===== src/rtl/gemm_dot_accum_if.sv =====
// Operand/result stream bundle for the GEMM dot-product accumulator.
// master drives operands and result-ready; slave is the accumulator side.
interface gemm_dot_accum_if #(
  parameter int DATA_W = 16,
  parameter int ACC_W  = 32,
  parameter int CNT_W  = 16
);
  logic              in_valid;
  logic              in_ready;
  logic [DATA_W-1:0] in_a;
  logic [DATA_W-1:0] in_b;
  logic              in_last;
  logic              out_valid;
  logic              out_ready;
  logic [ACC_W-1:0]  out_acc;
  logic [CNT_W-1:0]  out_count;
  logic              out_ovf;

  modport master (
    output in_valid, in_a, in_b, in_last, out_ready,
    input  in_ready, out_valid, out_acc, out_count, out_ovf
  );

  modport slave (
    input  in_valid, in_a, in_b, in_last, out_ready,
    output in_ready, out_valid, out_acc, out_count, out_ovf
  );
endinterface


===== src/rtl/gemm_dot_accum.sv =====
// Streaming Q2.14 dot-product accumulator: multiply stage, rescale/round/saturate
// accumulate stage, and a one-result holding register with valid/ready handoff.
module gemm_dot_accum #(
  parameter int DATA_W    = 16,
  parameter int ACC_W     = 32,
  parameter int FRAC_BITS = 14,
  parameter int ROUND     = 1,
  parameter int CNT_W     = 16
) (
  input  logic                 clk,
  input  logic                 rst,
  gemm_dot_accum_if.slave      bus
);

  localparam int PROD_W = 2 * DATA_W;
  localparam int EXT_W  = (ACC_W + 1 > PROD_W + 1) ? ACC_W + 1 : PROD_W + 1;
  localparam int SUM_W  = EXT_W + 1;
  localparam logic [PROD_W:0] RND_ADD =
    (ROUND != 0) ? ((PROD_W + 1)'(1) << (FRAC_BITS - 1)) : '0;
  localparam logic signed [ACC_W-1:0] ACC_MAX = {1'b0, {(ACC_W-1){1'b1}}};
  localparam logic signed [ACC_W-1:0] ACC_MIN = {1'b1, {(ACC_W-1){1'b0}}};

  typedef enum logic [1:0] {S_ACC, S_FLUSH, S_HOLD} state_t;

  state_t                    state_q, state_d;
  logic                      in_ready_q, in_ready_d;
  logic signed [PROD_W-1:0]  prod_q, prod_d;
  logic                      last_q, last_d;
  logic                      pv_q, pv_d;
  logic signed [ACC_W-1:0]   acc_q, acc_d;
  logic [CNT_W-1:0]          cnt_q, cnt_d;
  logic                      ovf_q, ovf_d;
  logic                      out_valid_q, out_valid_d;
  logic signed [ACC_W-1:0]   out_acc_q, out_acc_d;
  logic [CNT_W-1:0]          out_count_q, out_count_d;
  logic                      out_ovf_q, out_ovf_d;

  logic                      accept;
  logic signed [PROD_W:0]    rnd_prod;
  logic signed [PROD_W:0]    term;
  logic signed [SUM_W-1:0]   sum;
  logic [SUM_W-ACC_W:0]      sum_hi;
  logic                      clamp;
  logic signed [ACC_W-1:0]   sat;
  logic [CNT_W-1:0]          cnt_inc;

  assign accept = bus.in_valid && in_ready_q;

  // Sum is wide enough that it never wraps; out of range shows as non-uniform top bits.
  always_comb begin
    rnd_prod = {prod_q[PROD_W-1], prod_q} + RND_ADD;
    term     = rnd_prod >>> FRAC_BITS;
    sum      = SUM_W'(acc_q) + SUM_W'(term);
    sum_hi   = sum[SUM_W-1:ACC_W-1];
    clamp    = !((&sum_hi) || !(|sum_hi));
    sat      = clamp ? (sum[SUM_W-1] ? ACC_MIN : ACC_MAX) : sum[ACC_W-1:0];
    cnt_inc  = (&cnt_q) ? cnt_q : cnt_q + CNT_W'(1);
  end

  always_comb begin
    // NOTE: every _d takes its hold value first, so no branch can leave one unassigned and infer a latch.
    state_d     = state_q;
    prod_d      = prod_q;
    last_d      = last_q;
    pv_d        = 1'b0;
    acc_d       = acc_q;
    cnt_d       = cnt_q;
    ovf_d       = ovf_q;
    out_valid_d = out_valid_q;
    out_acc_d   = out_acc_q;
    out_count_d = out_count_q;
    out_ovf_d   = out_ovf_q;

    if (accept) begin
      prod_d = PROD_W'($signed(bus.in_a)) * PROD_W'($signed(bus.in_b));
      last_d = bus.in_last;
      pv_d   = 1'b1;
    end

    if (pv_q) begin
      if (last_q) begin
        out_acc_d   = sat;
        out_count_d = cnt_inc;
        out_ovf_d   = ovf_q | clamp;
        out_valid_d = 1'b1;
        acc_d       = '0;
        cnt_d       = '0;
        ovf_d       = 1'b0;
      end else begin
        acc_d = sat;
        cnt_d = cnt_inc;
        ovf_d = ovf_q | clamp;
      end
    end

    case (state_q)
      S_ACC:   if (accept && bus.in_last) state_d = S_FLUSH;
      S_FLUSH: if (pv_q && last_q) state_d = S_HOLD;
      S_HOLD: begin
        if (bus.out_ready) begin
          state_d     = S_ACC;
          out_valid_d = 1'b0;
        end
      end
      default: state_d = S_ACC;
    endcase

    in_ready_d = (state_d == S_ACC);
  end

  always_ff @(posedge clk) begin
    // NOTE: non-blocking assignments make every flop sample pre-edge values, independent of statement order.
    if (rst) begin
      state_q     <= S_ACC;
      in_ready_q  <= 1'b1;
      prod_q      <= '0;
      last_q      <= 1'b0;
      pv_q        <= 1'b0;
      acc_q       <= '0;
      cnt_q       <= '0;
      ovf_q       <= 1'b0;
      out_valid_q <= 1'b0;
      out_acc_q   <= '0;
      out_count_q <= '0;
      out_ovf_q   <= 1'b0;
    end else begin
      state_q     <= state_d;
      in_ready_q  <= in_ready_d;
      prod_q      <= prod_d;
      last_q      <= last_d;
      pv_q        <= pv_d;
      acc_q       <= acc_d;
      cnt_q       <= cnt_d;
      ovf_q       <= ovf_d;
      out_valid_q <= out_valid_d;
      out_acc_q   <= out_acc_d;
      out_count_q <= out_count_d;
      out_ovf_q   <= out_ovf_d;
    end
  end

  assign bus.in_ready  = in_ready_q;
  assign bus.out_valid = out_valid_q;
  assign bus.out_acc   = out_acc_q;
  assign bus.out_count = out_count_q;
  assign bus.out_ovf   = out_ovf_q;

endmodule

===== src/flat_wrapper.sv =====
// flat-port wrapper written by rule: the top's interface ports become plain ports
module gemm_dot_accum_flat 
#(
  parameter int DATA_W    = 16,
  parameter int ACC_W     = 32,
  parameter int FRAC_BITS = 14,
  parameter int ROUND     = 1,
  parameter int CNT_W     = 16
)
  (clk, rst, bus_in_valid, bus_in_a, bus_in_b, bus_in_last, bus_out_ready, bus_in_ready, bus_out_valid, bus_out_acc, bus_out_count, bus_out_ovf);
  gemm_dot_accum_if #(.DATA_W(DATA_W), .ACC_W(ACC_W), .CNT_W(CNT_W)) bus_i ();
  input  logic clk;
  input  logic rst;
  input wire logic [$bits(bus_i.in_valid)-1:0] bus_in_valid;
  input wire logic [$bits(bus_i.in_a)-1:0] bus_in_a;
  input wire logic [$bits(bus_i.in_b)-1:0] bus_in_b;
  input wire logic [$bits(bus_i.in_last)-1:0] bus_in_last;
  input wire logic [$bits(bus_i.out_ready)-1:0] bus_out_ready;
  output wire logic [$bits(bus_i.in_ready)-1:0] bus_in_ready;
  output wire logic [$bits(bus_i.out_valid)-1:0] bus_out_valid;
  output wire logic [$bits(bus_i.out_acc)-1:0] bus_out_acc;
  output wire logic [$bits(bus_i.out_count)-1:0] bus_out_count;
  output wire logic [$bits(bus_i.out_ovf)-1:0] bus_out_ovf;
  assign bus_i.in_valid = bus_in_valid;
  assign bus_i.in_a = bus_in_a;
  assign bus_i.in_b = bus_in_b;
  assign bus_i.in_last = bus_in_last;
  assign bus_i.out_ready = bus_out_ready;
  assign bus_in_ready = bus_i.in_ready;
  assign bus_out_valid = bus_i.out_valid;
  assign bus_out_acc = bus_i.out_acc;
  assign bus_out_count = bus_i.out_count;
  assign bus_out_ovf = bus_i.out_ovf;
  gemm_dot_accum #(.DATA_W(DATA_W), .ACC_W(ACC_W), .FRAC_BITS(FRAC_BITS), .ROUND(ROUND), .CNT_W(CNT_W)) u_core (.clk(clk), .rst(rst), .bus(bus_i));
endmodule

===== config.mk =====
export PLATFORM = asap7
export DESIGN_NAME = gemm_dot_accum_flat
export DESIGN_NICKNAME = d
export VERILOG_FILES = /design/src/rtl/gemm_dot_accum_if.sv /design/src/rtl/gemm_dot_accum.sv /design/src/flat_wrapper.sv
export SDC_FILE = /design/constraint.sdc
export NUM_CORES = 1
export LEC_CHECK = 0
export BUFFER_PORTS_ARGS = -buffer_cell BUFx2_ASAP7_75t_R
export CORE_UTILIZATION = 64
export CORNER = TC
export CTS_BUF_LIST = BUFx4_ASAP7_75t_R BUFx8_ASAP7_75t_R BUFx16f_ASAP7_75t_R
export CTS_CLUSTER_DIAMETER = 10
export CTS_CLUSTER_SIZE = 30
export DETAILED_ROUTE_END_ITERATION = 7
export PLACE_DENSITY = 0.91
export SLEW_MARGIN = 10
export SYNTH_ARGS = -nofsm -noshare
export SYNTH_HDL_FRONTEND = slang
export SYNTH_SLANG_ARGS = --single-unit

===== constraint.sdc =====
# times in ps, capacitances in fF
create_clock -name clk -period 1260 [get_ports clk]
set_input_delay 189 -clock clk [delete_from_list [all_inputs] [get_ports clk]]
set_output_delay 189 -clock clk [all_outputs]
set_load 5 [all_outputs]

==> impl_metrics.yaml, run 1 <==
clocking:
  cts_setup_buffers: 0
  clkTransAtPathRegs_ps: 14
  cts_resized: 0
  postCtsHoldBufs: 0
  cts-root-buf: "BUFx4"
  clk_latency_ps: 106
  cts_buffers: 17
  h-tree-depth: 4
  tritoncts: "built"
  cts_sinks: 123
  cts.path.max_buffers: 2
synth:
  yosys_warnings: 1
  syn_inst: 2214
  syn_nets: 2481
  syn-cell-area_um2: 252
  syn_avg_cell_area_um2: 0.114
  ys_top_cells_by_area: "FAx1 (19%), DFFHQNx1 (14%), AND2x2 (9.4%), XNOR2x2 (8.4%), INVx1 (8.2%)"
  ys_seq_area_share_pct: 14.2
  async_reset_ff_share_pct: 0
  synth_top_area_cell: "FAx1"
  synth_flop_cell: "DFFHQNx1"
  ys_types: 43
  synth-seq-cells: 123
  yosysTopAreaCellShare_pct: 18.6
critical_path:
  start_kind: "flop"
  r2r_slack_ps: 189
  r2r_end: "u_core.bus.out_acc[8]$_SDFFE_PP0P_"
  rr_startpoint: "u_core.prod_q[14]$_SDFFE_PP0P_"
  arrival_ps: 1166
  cp_slowest_cell: "FAx1"
  cp_common_cell: "OAI21x1"
  end_kind: "flop"
  cp_max_fo: 29
  path_cells: "OR5x1 -> OR4x1 -> OR5x1 -> NOR3x2 -> NOR2x2 -> INVx2 -> OA31x2 -> OA22x2 -> OA31x2 -> OAI21x1 -> OAI21x1 -> AO21x1 -> AO21x1 -> OAI21x1 -> FAx1 -> BUFx3 -> XNOR2x2 -> OA21x2 -> NAND2x1 -> OA211x2"
  path_delay_family: "simple AND/OR/NAND/NOR gates"
  slowest_delay_ps: 152
  critPathKind: "reg2reg"
  path_buf_inv: 2
  rr_worst_depth: 20
  cp.required_ps: 1356
placement:
  portBuffers: 87
  gp_congestion: 0.598
  placed_cells: 2321
  hpwl_mm: 3.76
timing:
  maxSlewHeadroom_pct: 21.1
  finalSetupTns_ps: 0
  hold_viol: 0
  rsz0062_at_grt: "no"
  max_freq_mhz: 934
  finalSetupViolCount: 0
  skew_ps: 6.93
  layout_min_cycle_time_ps: 1071
  drv_slew: 0
  fin_crit_sh_pct: 85.0
  tightest_slew_ps: 252
min_path:
  hp-start: "u_core.bus.out_acc[24]$_SDFFE_PP0P_"
  hp-class: "reg2reg"
  hold_depth: 1
  hold_end: "u_core.bus.out_acc[24]$_SDFFE_PP0P_"
cells_and_area:
  drive_gt1_share_pct: 38.1
  post-route-util_pct: 66.9
  area_delta_synth_final_pct: 3.45
  nNetsFinal: 2461
  final_cells: 2352
  antenna_cells: 0
  multi_input_area_um2: 186
  nFillCells: 1681
  seq_area_um2: 35.9
grt:
  grt_util_all_layers_pct: 12.1
  overflow: 0
  grt_pass1_vias: 17000
  grt_max_degree: 58
  grt_first_pass_wirelength_mm: 7.88
drt:
  vias: 17400
  wl_m3_mm: 2.55
  via_per_inst: 7.40
  firstDrtPassIters: 4
  drt_iter0_markers: 420
  wl_m2_mm: 1.46
  wl_mm: 4.70
  remaining_drc_errors: 0
  wl_m4_um: 580
  ant_nets: 0
  wl_per_cell_um: 2.00
floorplan:
  io_pins: 88
  fp.coreArea_um2: 391
  initial_core_util_pct: 64.6
  die_y_um: 21.9
  die_area_um2: 478
  die_w_um: 21.9
  rows: 73
pwr:
  power_density_nw_per_um2: 8070
  p_leak_nw: 209
  peakVddDrop_mv: 5.59
job:
  max-cap-violations: 0
status:
  run_status: "finished clean"
## routing by layer
layer | GRT usage, % | up-vias | share of wire, %
M5 | 2.32 | 0 | 2.4
M3 | 27.1 | 1224 | 54
M1 | - | 6351 | -
M4 | 2.32 | 108 | 12
M2 | 26.6 | 9722 | 31
M6 | 0 | 0 | 0
M7 | 0 | - | 0
## cell type report
| type | count | area share, % |
|---|---|---|
| Clock buffer | 24 | 2.61 |
| Clock inverter | 7 | 0.212 |
| Inverter | 473 | 7.93 |
| Multi-Input combinational cell | 1486 | 71.3 |
| Sequential cell | 123 | 13.7 |
| Tap cell | 146 | 1.63 |
| Timing Repair Buffer | 93 | 2.63 |
## cell families (layout without fill, tap and decap cells)
family,count (synthesis),after routing,synth area share (%)
AOI/OAI and AO/OA,365,365,16.9
xor gates and xnor gates,201,201,12.8
adders and majority gates,280,280,21.2
buffers and inverters,605,597,12.1
DFF,123,123,14.2
and+or+nand+nor,640,640,22.8
## cells in the mapped netlist, drive strengths merged, types with 47 or more instances
cell / count
AND2: 270
AO21: 79
BUF: 132
DFFHQN: 123
FA: 230
INV: 473
MAJ: 50
NAND2: 104
NOR2: 85
OA21: 70
OA211: 62
OR3: 47
XNOR2: 134
XOR2: 67
## report_power, final
part	total, mW	switching (mW)	internal [mW]
Combinational	1.76	0.860	0.899
Clock	0.175	0.0578	0.117
Sequential	0.173	0.0260	0.147
Total	2.11	0.944	1.16
## sequential cells by signal, indices dropped and copies added (netlist names)
signal                count
u_core.acc_q             32
u_core.bus.out_acc       32
u_core.prod_q            19
u_core.bus.out_count     16
u_core.cnt_q             16
u_core.state_q            2
u_core.bus.in_ready       1
u_core.bus.out_ovf        1
u_core.bus.out_valid      1
u_core.last_q             1
u_core.ovf_q              1
u_core.pv_q               1
## placed cells by master, fill, tap and decap left out, types with 70 or more instances in the layout
cell | synthesis | final
DFFHQNx1 | 123 | 123
AO21x1 | 79 | 79
XNOR2x2 | 133 | 133
BUFx2 | 127 | 87
NOR2x1 | 84 | 84
OA21x2 | 70 | 70
FAx1 | 230 | 230
AND2x2 | 270 | 270
INVx1 | 472 | 471
NAND2x1 | 104 | 104
## metrics by stage
| stage | setup WS (ps) | hold slack, ps | power (mW) | instance area [um^2] |
|---|---|---|---|---|
| after floorplan | 195 | 50.7 | 1.82 | 252 |
| after global placement | 168 | 52.5 | 1.91 | 254 |
| after detailed placement | 150 | 52.6 | 1.93 | 254 |
| after CTS | 212 | 52.6 | 2.11 | 261 |
| after global routing | 171 | 54.4 | 2.19 | 261 |
| final | 189 | 52.8 | 2.11 | 261 |
## worst max path at each step
stage / from / to / cells after the start
6_report: u_core.prod_q[14]$_SDFFE_PP0P_ / u_core.bus.out_acc[8]$_SDFFE_PP0P_ / 20
5_1_grt: u_core.prod_q[14]$_SDFFE_PP0P_ / u_core.bus.out_acc[8]$_SDFFE_PP0P_ / 20
4_1_cts: u_core.prod_q[14]$_SDFFE_PP0P_ / u_core.bus.out_acc[8]$_SDFFE_PP0P_ / 20
3_5_place_dp: bus_in_b[4] / u_core.prod_q[26]$_SDFFE_PP0P_ / 21
3_3_place_gp: bus_in_b[4] / u_core.prod_q[26]$_SDFFE_PP0P_ / 21
2_1_floorplan: bus_in_b[4] / u_core.prod_q[26]$_SDFFE_PP0P_ / 23
No activity file was read; power rests on OpenSTA's default activity.
==> run 2: changes to the inputs <==
--- a/config.mk
+++ b/config.mk
@@ -6,13 +6,13 @@
 export NUM_CORES = 1
 export LEC_CHECK = 0
 export BUFFER_PORTS_ARGS = -buffer_cell BUFx2_ASAP7_75t_R
-export CORE_UTILIZATION = 64
+export CORE_UTILIZATION = 57
 export CORNER = TC
 export CTS_BUF_LIST = BUFx4_ASAP7_75t_R BUFx8_ASAP7_75t_R BUFx16f_ASAP7_75t_R
 export CTS_CLUSTER_DIAMETER = 10
 export CTS_CLUSTER_SIZE = 30
 export DETAILED_ROUTE_END_ITERATION = 7
-export PLACE_DENSITY = 0.91
+export PLACE_DENSITY = 0.86
 export SLEW_MARGIN = 10
 export SYNTH_ARGS = -nofsm -noshare
 export SYNTH_HDL_FRONTEND = slang
==> constraint.sdc (replaced) <==
# times in ps, capacitances in fF
create_clock -name clk -period 951 [get_ports clk]
set_input_delay 142.65 -clock clk [delete_from_list [all_inputs] [get_ports clk]]
set_output_delay 142.65 -clock clk [all_outputs]
set_load 5 [all_outputs]
==> run 2 against run 1 <==
Effect of this change:
- total power grew 38%
- global-route usage decreased by 0.89 points
- count of clock-buffer cells in the layout grew 1
- non-clock buffer count rose by 87
- wire length grew 2.1%
- worst hold slack barely moved
- final area increased by 3.3%
- critical path depth up 1
- critical endpoint is now u_core.acc_q[5]$_SDFFE_PP0P_
- largest cell class unchanged
==> impl_metrics.yaml, run 2 (synthesis gave the netlist of run 1 again) <==
cells_and_area:
  multi_input_area_um2: 186
  antenna_cells: 0
  final_cell_mix: "INVx1 (471), AND2x2 (267), FAx1 (230)"
  post-route-util_pct: 61.8
  drive_gt1_share_pct: 40.4
  final_area_um2: 270
  area_delta_synth_final_pct: 6.83
  nFillCells: 1878
  layout_commonest_cell: "INVx1"
  seq_area_um2: 35.9
  nNetsFinal: 2548
critical_path:
  arrival_ps: 1007
  slowest_delay_ps: 122
  cp.required_ps: 1041
  path_cells: "OR5x1 -> OR4x1 -> OR5x1 -> NOR3x2 -> NOR2x2 -> INVx2 -> OA31x2 -> OA22x2 -> OA31x2 -> OAI21x1 -> OAI21x1 -> AO21x1 -> AO21x1 -> OAI21x1 -> FAx1 -> BUFx6f -> OR2x2 -> AND3x1 -> AO32x1 -> OAI22x1 -> AND2x2"
  cp_slowest_cell: "FAx1"
  end_kind: "flop"
  cp_max_fo: 21
  start_kind: "flop"
  critPathKind: "reg2reg"
  cp_common_cell: "OAI21x1"
timing:
  fin_crit_sh_pct: 96.4
  layout_min_cycle_time_ps: 917
  skew_ps: 9.37
  finalSetupViolCount: 0
  fin_ws_ps: 34.0
  maxSlewHeadroom_pct: 23.0
  rsz0062_at_grt: "no"
  hold_viol: 0
  drv_slew: 0
  tightest_slew_ps: 246
  max_freq_mhz: 1090
pwr:
  swShare_pct: 44.0
  peakVddDrop_mv: 7.19
  p_leak_nw: 220
  total_power_mw: 2.91
  power_density_nw_per_um2: 10800
  p_switching_mw: 1.28
  seq_power_share_pct: 7.9
  p_comb_share_pct: 83.9
  clockPowerShare_pct: 8.3
  p_int_mw: 1.63
floorplan:
  die_y_um: 23.0
  fp.coreArea_um2: 437
  rows: 77
  io_pins: 88
  die_area_um2: 531
  die_w_um: 23.0
  initial_core_util_pct: 57.8
placement:
  pre_cts_ws_ps: -22.3
  placed_area_um2: 262
  hpwl_mm: 3.94
  gp_congestion: 0.583
  portBuffers: 87
clocking:
  cts_buffers: 17
  clkTransAtPathRegs_ps: 14
  cts.path.max_buffers: 2
  cts-root-buf: "BUFx4"
  postCtsHoldBufs: 0
  cts_setup_buffers: 0
  clk_latency_ps: 109
  cts_sinks: 123
  tritoncts: "built"
  h-tree-depth: 4
  cts_resized: 0
status:
  run_status: "finished clean"
grt:
  overflow: 0
  grt_pass1_vias: 17100
  grt_first_pass_wirelength_mm: 8.09
  grt_util_all_layers_pct: 11.2
  grt_max_degree: 89
drt:
  wl_per_cell_um: 1.96
  wl_mm: 4.80
  drt_iter0_markers: 522
  via_per_inst: 7.23
  remaining_drc_errors: 0
  firstDrtPassIters: 4
  vias: 17700
  ant_nets: 0
min_path:
  hp-class: "reg2reg"
job:
  max-cap-violations: 0
run 2: changes by cell type in the layout (fill, tap and decap cells not counted), sizes merged:
cell and delta:
BUF +88, INV -1
run 2: final cells by class:
class	count	area share, %
timing repair buffer	180	5.45
clock buffer	25	2.68
tap	154	1.66
sequential	123	13.3
multi-input combinational	1486	69.1
inverter	473	7.68
clock inverter	6	0.162
run 2: layer usage:
| layer | wire length [um] | up-vias | GRT usage [%] |
|---|---|---|---|
| M1 | - | 6516 | - |
| M5 | 85 | 2 | 1.79 |
| M3 | 2560 | 1228 | 24.7 |
| M6 | 0 | 0 | 0 |
| M4 | 570 | 99 | 2.03 |
| M2 | 1580 | 9847 | 25.6 |
| M7 | 0 | - | 0 |
run 2: critical path: cells and delay by family, from the launching register on:
kind / cells / cell delay [ps]
buf+inv: 2 / 56
compound gates: 10 / 252
simple gates: 8 / 393
flops: 1 / 68
fa+ha+maj: 1 / 122
run 2: stage by stage:
| stage | hold WS, ps | instances | setup TNS (ps) |
|---|---|---|---|
| 3_3_place_gp | 52.4 | 2416 | -46.4 |
| 2_1_floorplan | 50.7 | 2214 | 0 |
| 4_1_cts | 52.7 | 2447 | 0 |
| 3_5_place_dp | 52.6 | 2416 | -115 |
| 5_1_grt | 53.3 | 2447 | 0 |
| 6_report | 52.8 | 2447 | 0 |
run 2: power groups by stage:
stage	sequential (mW)	combinational (mW)	clock, mW
after floorplan	0.215	2.19	0
after global placement	0.231	2.40	0
after detailed placement	0.232	2.44	0
after CTS	0.228	2.45	0.241
after global routing	0.230	2.55	0.247
final	0.228	2.44	0.240
run 2: worst paths after layout:
check	startpoint	to	slack [ps]	depth (start not counted)
setup / recovery	u_core.prod_q[15]$_SDFFE_PP0P_	u_core.acc_q[5]$_SDFFE_PP0P_	34	21
hold / removal	u_core.bus.out_acc[15]$_SDFFE_PP0P_	u_core.bus.out_acc[15]$_SDFFE_PP0P_	53	1
setup reg to reg	u_core.prod_q[15]$_SDFFE_PP0P_	u_core.acc_q[5]$_SDFFE_PP0P_	34	21
hold reg to reg	u_core.bus.out_acc[15]$_SDFFE_PP0P_	u_core.bus.out_acc[15]$_SDFFE_PP0P_	53	1
==> run 3: changes to the inputs <==
--- a/config.mk
+++ b/config.mk
@@ -6,13 +6,14 @@
 export NUM_CORES = 1
 export LEC_CHECK = 0
 export BUFFER_PORTS_ARGS = -buffer_cell BUFx2_ASAP7_75t_R
-export CORE_UTILIZATION = 57
+export CORE_UTILIZATION = 40
 export CORNER = TC
 export CTS_BUF_LIST = BUFx4_ASAP7_75t_R BUFx8_ASAP7_75t_R BUFx16f_ASAP7_75t_R
 export CTS_CLUSTER_DIAMETER = 10
 export CTS_CLUSTER_SIZE = 30
 export DETAILED_ROUTE_END_ITERATION = 7
-export PLACE_DENSITY = 0.86
+export PLACE_DENSITY = 0.66
+export REMOVE_ABC_BUFFERS = 1
 export SLEW_MARGIN = 10
 export SYNTH_ARGS = -nofsm -noshare
 export SYNTH_HDL_FRONTEND = slang
==> run 3 against run 2 <==
Effect of this change:
- total power up 0.38%
- non-clock buffer count up 10
- count of clock-buffer cells in the layout down 2
- utilization down 18 points
- critical path type is now in2reg
- critical endpoint is now u_core.prod_q[26]$_SDFFE_PP0P_
==> impl_metrics.yaml, run 3 (synthesis gave the netlist of run 1 again) <==
cells_and_area:
  layout_commonest_cell: "INVx1"
  antenna_cells: 0
  nFillCells: 2956
  area_delta_synth_final_pct: 7.72
  final_cell_mix: "INVx1 (471), AND2x2 (270), FAx1 (230)"
  multi_input_area_um2: 186
  drive_gt1_share_pct: 40.7
  seq_area_um2: 35.9
  final_cells: 2488
  nNetsFinal: 2558
  post-route-util_pct: 43.7
pwr:
  p_leak_nw: 221
  power_density_nw_per_um2: 10700
  peakVddDrop_mv: 5.07
critical_path:
  path_buf_inv: 6
  end_kind: "flop"
  path_delay_family: "adder cells"
  cp_slowest_cell: "FAx1"
  path_cells: "BUFx2 -> AND2x2 -> FAx1 -> INVx1 -> FAx1 -> INVx1 -> FAx1 -> INVx1 -> FAx1 -> INVx1 -> FAx1 -> INVx1 -> FAx1 -> MAJx2 -> OA21x2 -> OA211x2 -> OR2x2 -> AO221x1 -> AND2x2 -> MAJx2 -> OA211x2 -> OA222x2 -> XNOR2x2 -> OA211x2"
  cp.required_ps: 1007
  start_kind: "primary input"
  r2r_slack_ps: 58
  rr_worst_depth: 22
  arrival_ps: 971
  critPathKind: "in2reg"
  rr_startpoint: "u_core.prod_q[13]$_SDFFE_PP0P_"
  cp_max_fo: 14
  slowest_delay_ps: 93
  cp_common_cell: "FAx1"
  r2r_end: "u_core.acc_q[5]$_SDFFE_PP0P_"
grt:
  grt_first_pass_wirelength_mm: 8.18
  grt_util_all_layers_pct: 8.24
  overflow: 0
  grt_pass1_vias: 16800
  grt_max_degree: 54
drt:
  firstDrtPassIters: 4
  drt_iter0_markers: 354
  vias: 17400
  ant_nets: 0
  remaining_drc_errors: 0
  wl_mm: 4.89
  wl_per_cell_um: 1.96
  via_per_inst: 6.98
min_path:
  hold_depth: 1
  hp-start: "u_core.bus.out_acc[6]$_SDFFE_PP0P_"
  hp-class: "reg2reg"
  hold_end: "u_core.bus.out_acc[6]$_SDFFE_PP0P_"
floorplan:
  rows: 92
  die_y_um: 27.1
  initial_core_util_pct: 40.6
  die_w_um: 27.1
  die_area_um2: 736
  fp.coreArea_um2: 622
  io_pins: 88
clocking:
  cts_setup_buffers: 0
  cts_sinks: 123
  cts_resized: 0
  h-tree-depth: 4
  tritoncts: "built"
  cts-root-buf: "BUFx8"
  cts.path.max_buffers: 2
  clkTransAtPathRegs_ps: 12
  postCtsHoldBufs: 0
  cts_buffers: 17
  clk_latency_ps: 79
placement:
  pre_cts_ws_ps: -47.9
  gp_congestion: 0.567
  placed_cells: 2456
  portBuffers: 87
  hpwl_mm: 4.10
timing:
  hold_viol: 0
  drv_slew: 0
  finalSetupTns_ps: 0
  rsz0062_at_grt: "no"
  skew_ps: 7.68
  tightest_slew_ps: 258
  fin_ws_ps: 35.4
  maxSlewHeadroom_pct: 19.2
  fin_crit_sh_pct: 96.3
  max_freq_mhz: 1090
  finalSetupViolCount: 0
  layout_min_cycle_time_ps: 916
status:
  run_status: "finished clean"
job:
  max-cap-violations: 0
## run 3: worst max-delay path by stage
stage | start | endpoint | slack, ps | depth (start not counted)
after floorplan | u_core.prod_q[14]$_SDFFE_PP0P_ | u_core.acc_q[5]$_SDFFE_PP0P_ | -79 | 20
after global placement | bus_in_b[3] | u_core.prod_q[26]$_SDFFE_PP0P_ | -45 | 24
after detailed placement | bus_in_b[3] | u_core.prod_q[26]$_SDFFE_PP0P_ | -48 | 24
after CTS | bus_in_b[3] | u_core.prod_q[26]$_SDFFE_PP0P_ | 33 | 24
after global routing | bus_in_b[3] | u_core.prod_q[25]$_SDFFE_PP0P_ | 2 | 26
final | bus_in_b[3] | u_core.prod_q[26]$_SDFFE_PP0P_ | 35 | 24
## run 3: area by class of cell
type                            count  share of cell area, %
Multi-Input combinational cell   1486                   68.4
Sequential cell                   123                   13.2
Inverter                          473                   7.62
Timing Repair Buffer              190                   5.82
Clock buffer                       23                   2.55
Tap cell                          184                   1.97
Clock inverter                      9                  0.429
## run 3: metal layers
metal / up-vias / global-route usage (%) / wire length (um) / part of all wire (%)
M5: 0 / 1.06 / 66 / 1.4
M2: 9951 / 19.1 / 1820 / 37
M1: 6542 / - / - / -
M3: 826 / 18.0 / 2600 / 53
M4: 54 / 1.49 / 390 / 8.0
M6: 0 / 0 / 0 / 0
M7: - / 0 / 0 / 0
## run 3: power breakdown
part	internal [mW]	switching (mW)
combinational	1.28	1.17
sequential	0.195	0.0336
clock	0.158	0.0792
## run 3: metrics by stage
step | hold slack, ps | instance area [um^2] | total power [mW]
global route | 53.9 | 272 | 3.05
global placement | 52.4 | 264 | 2.68
finish | 52.9 | 272 | 2.92
floorplan | 50.7 | 243 | 2.38
CTS | 53.1 | 272 | 2.94
detailed placement | 53.1 | 264 | 2.70
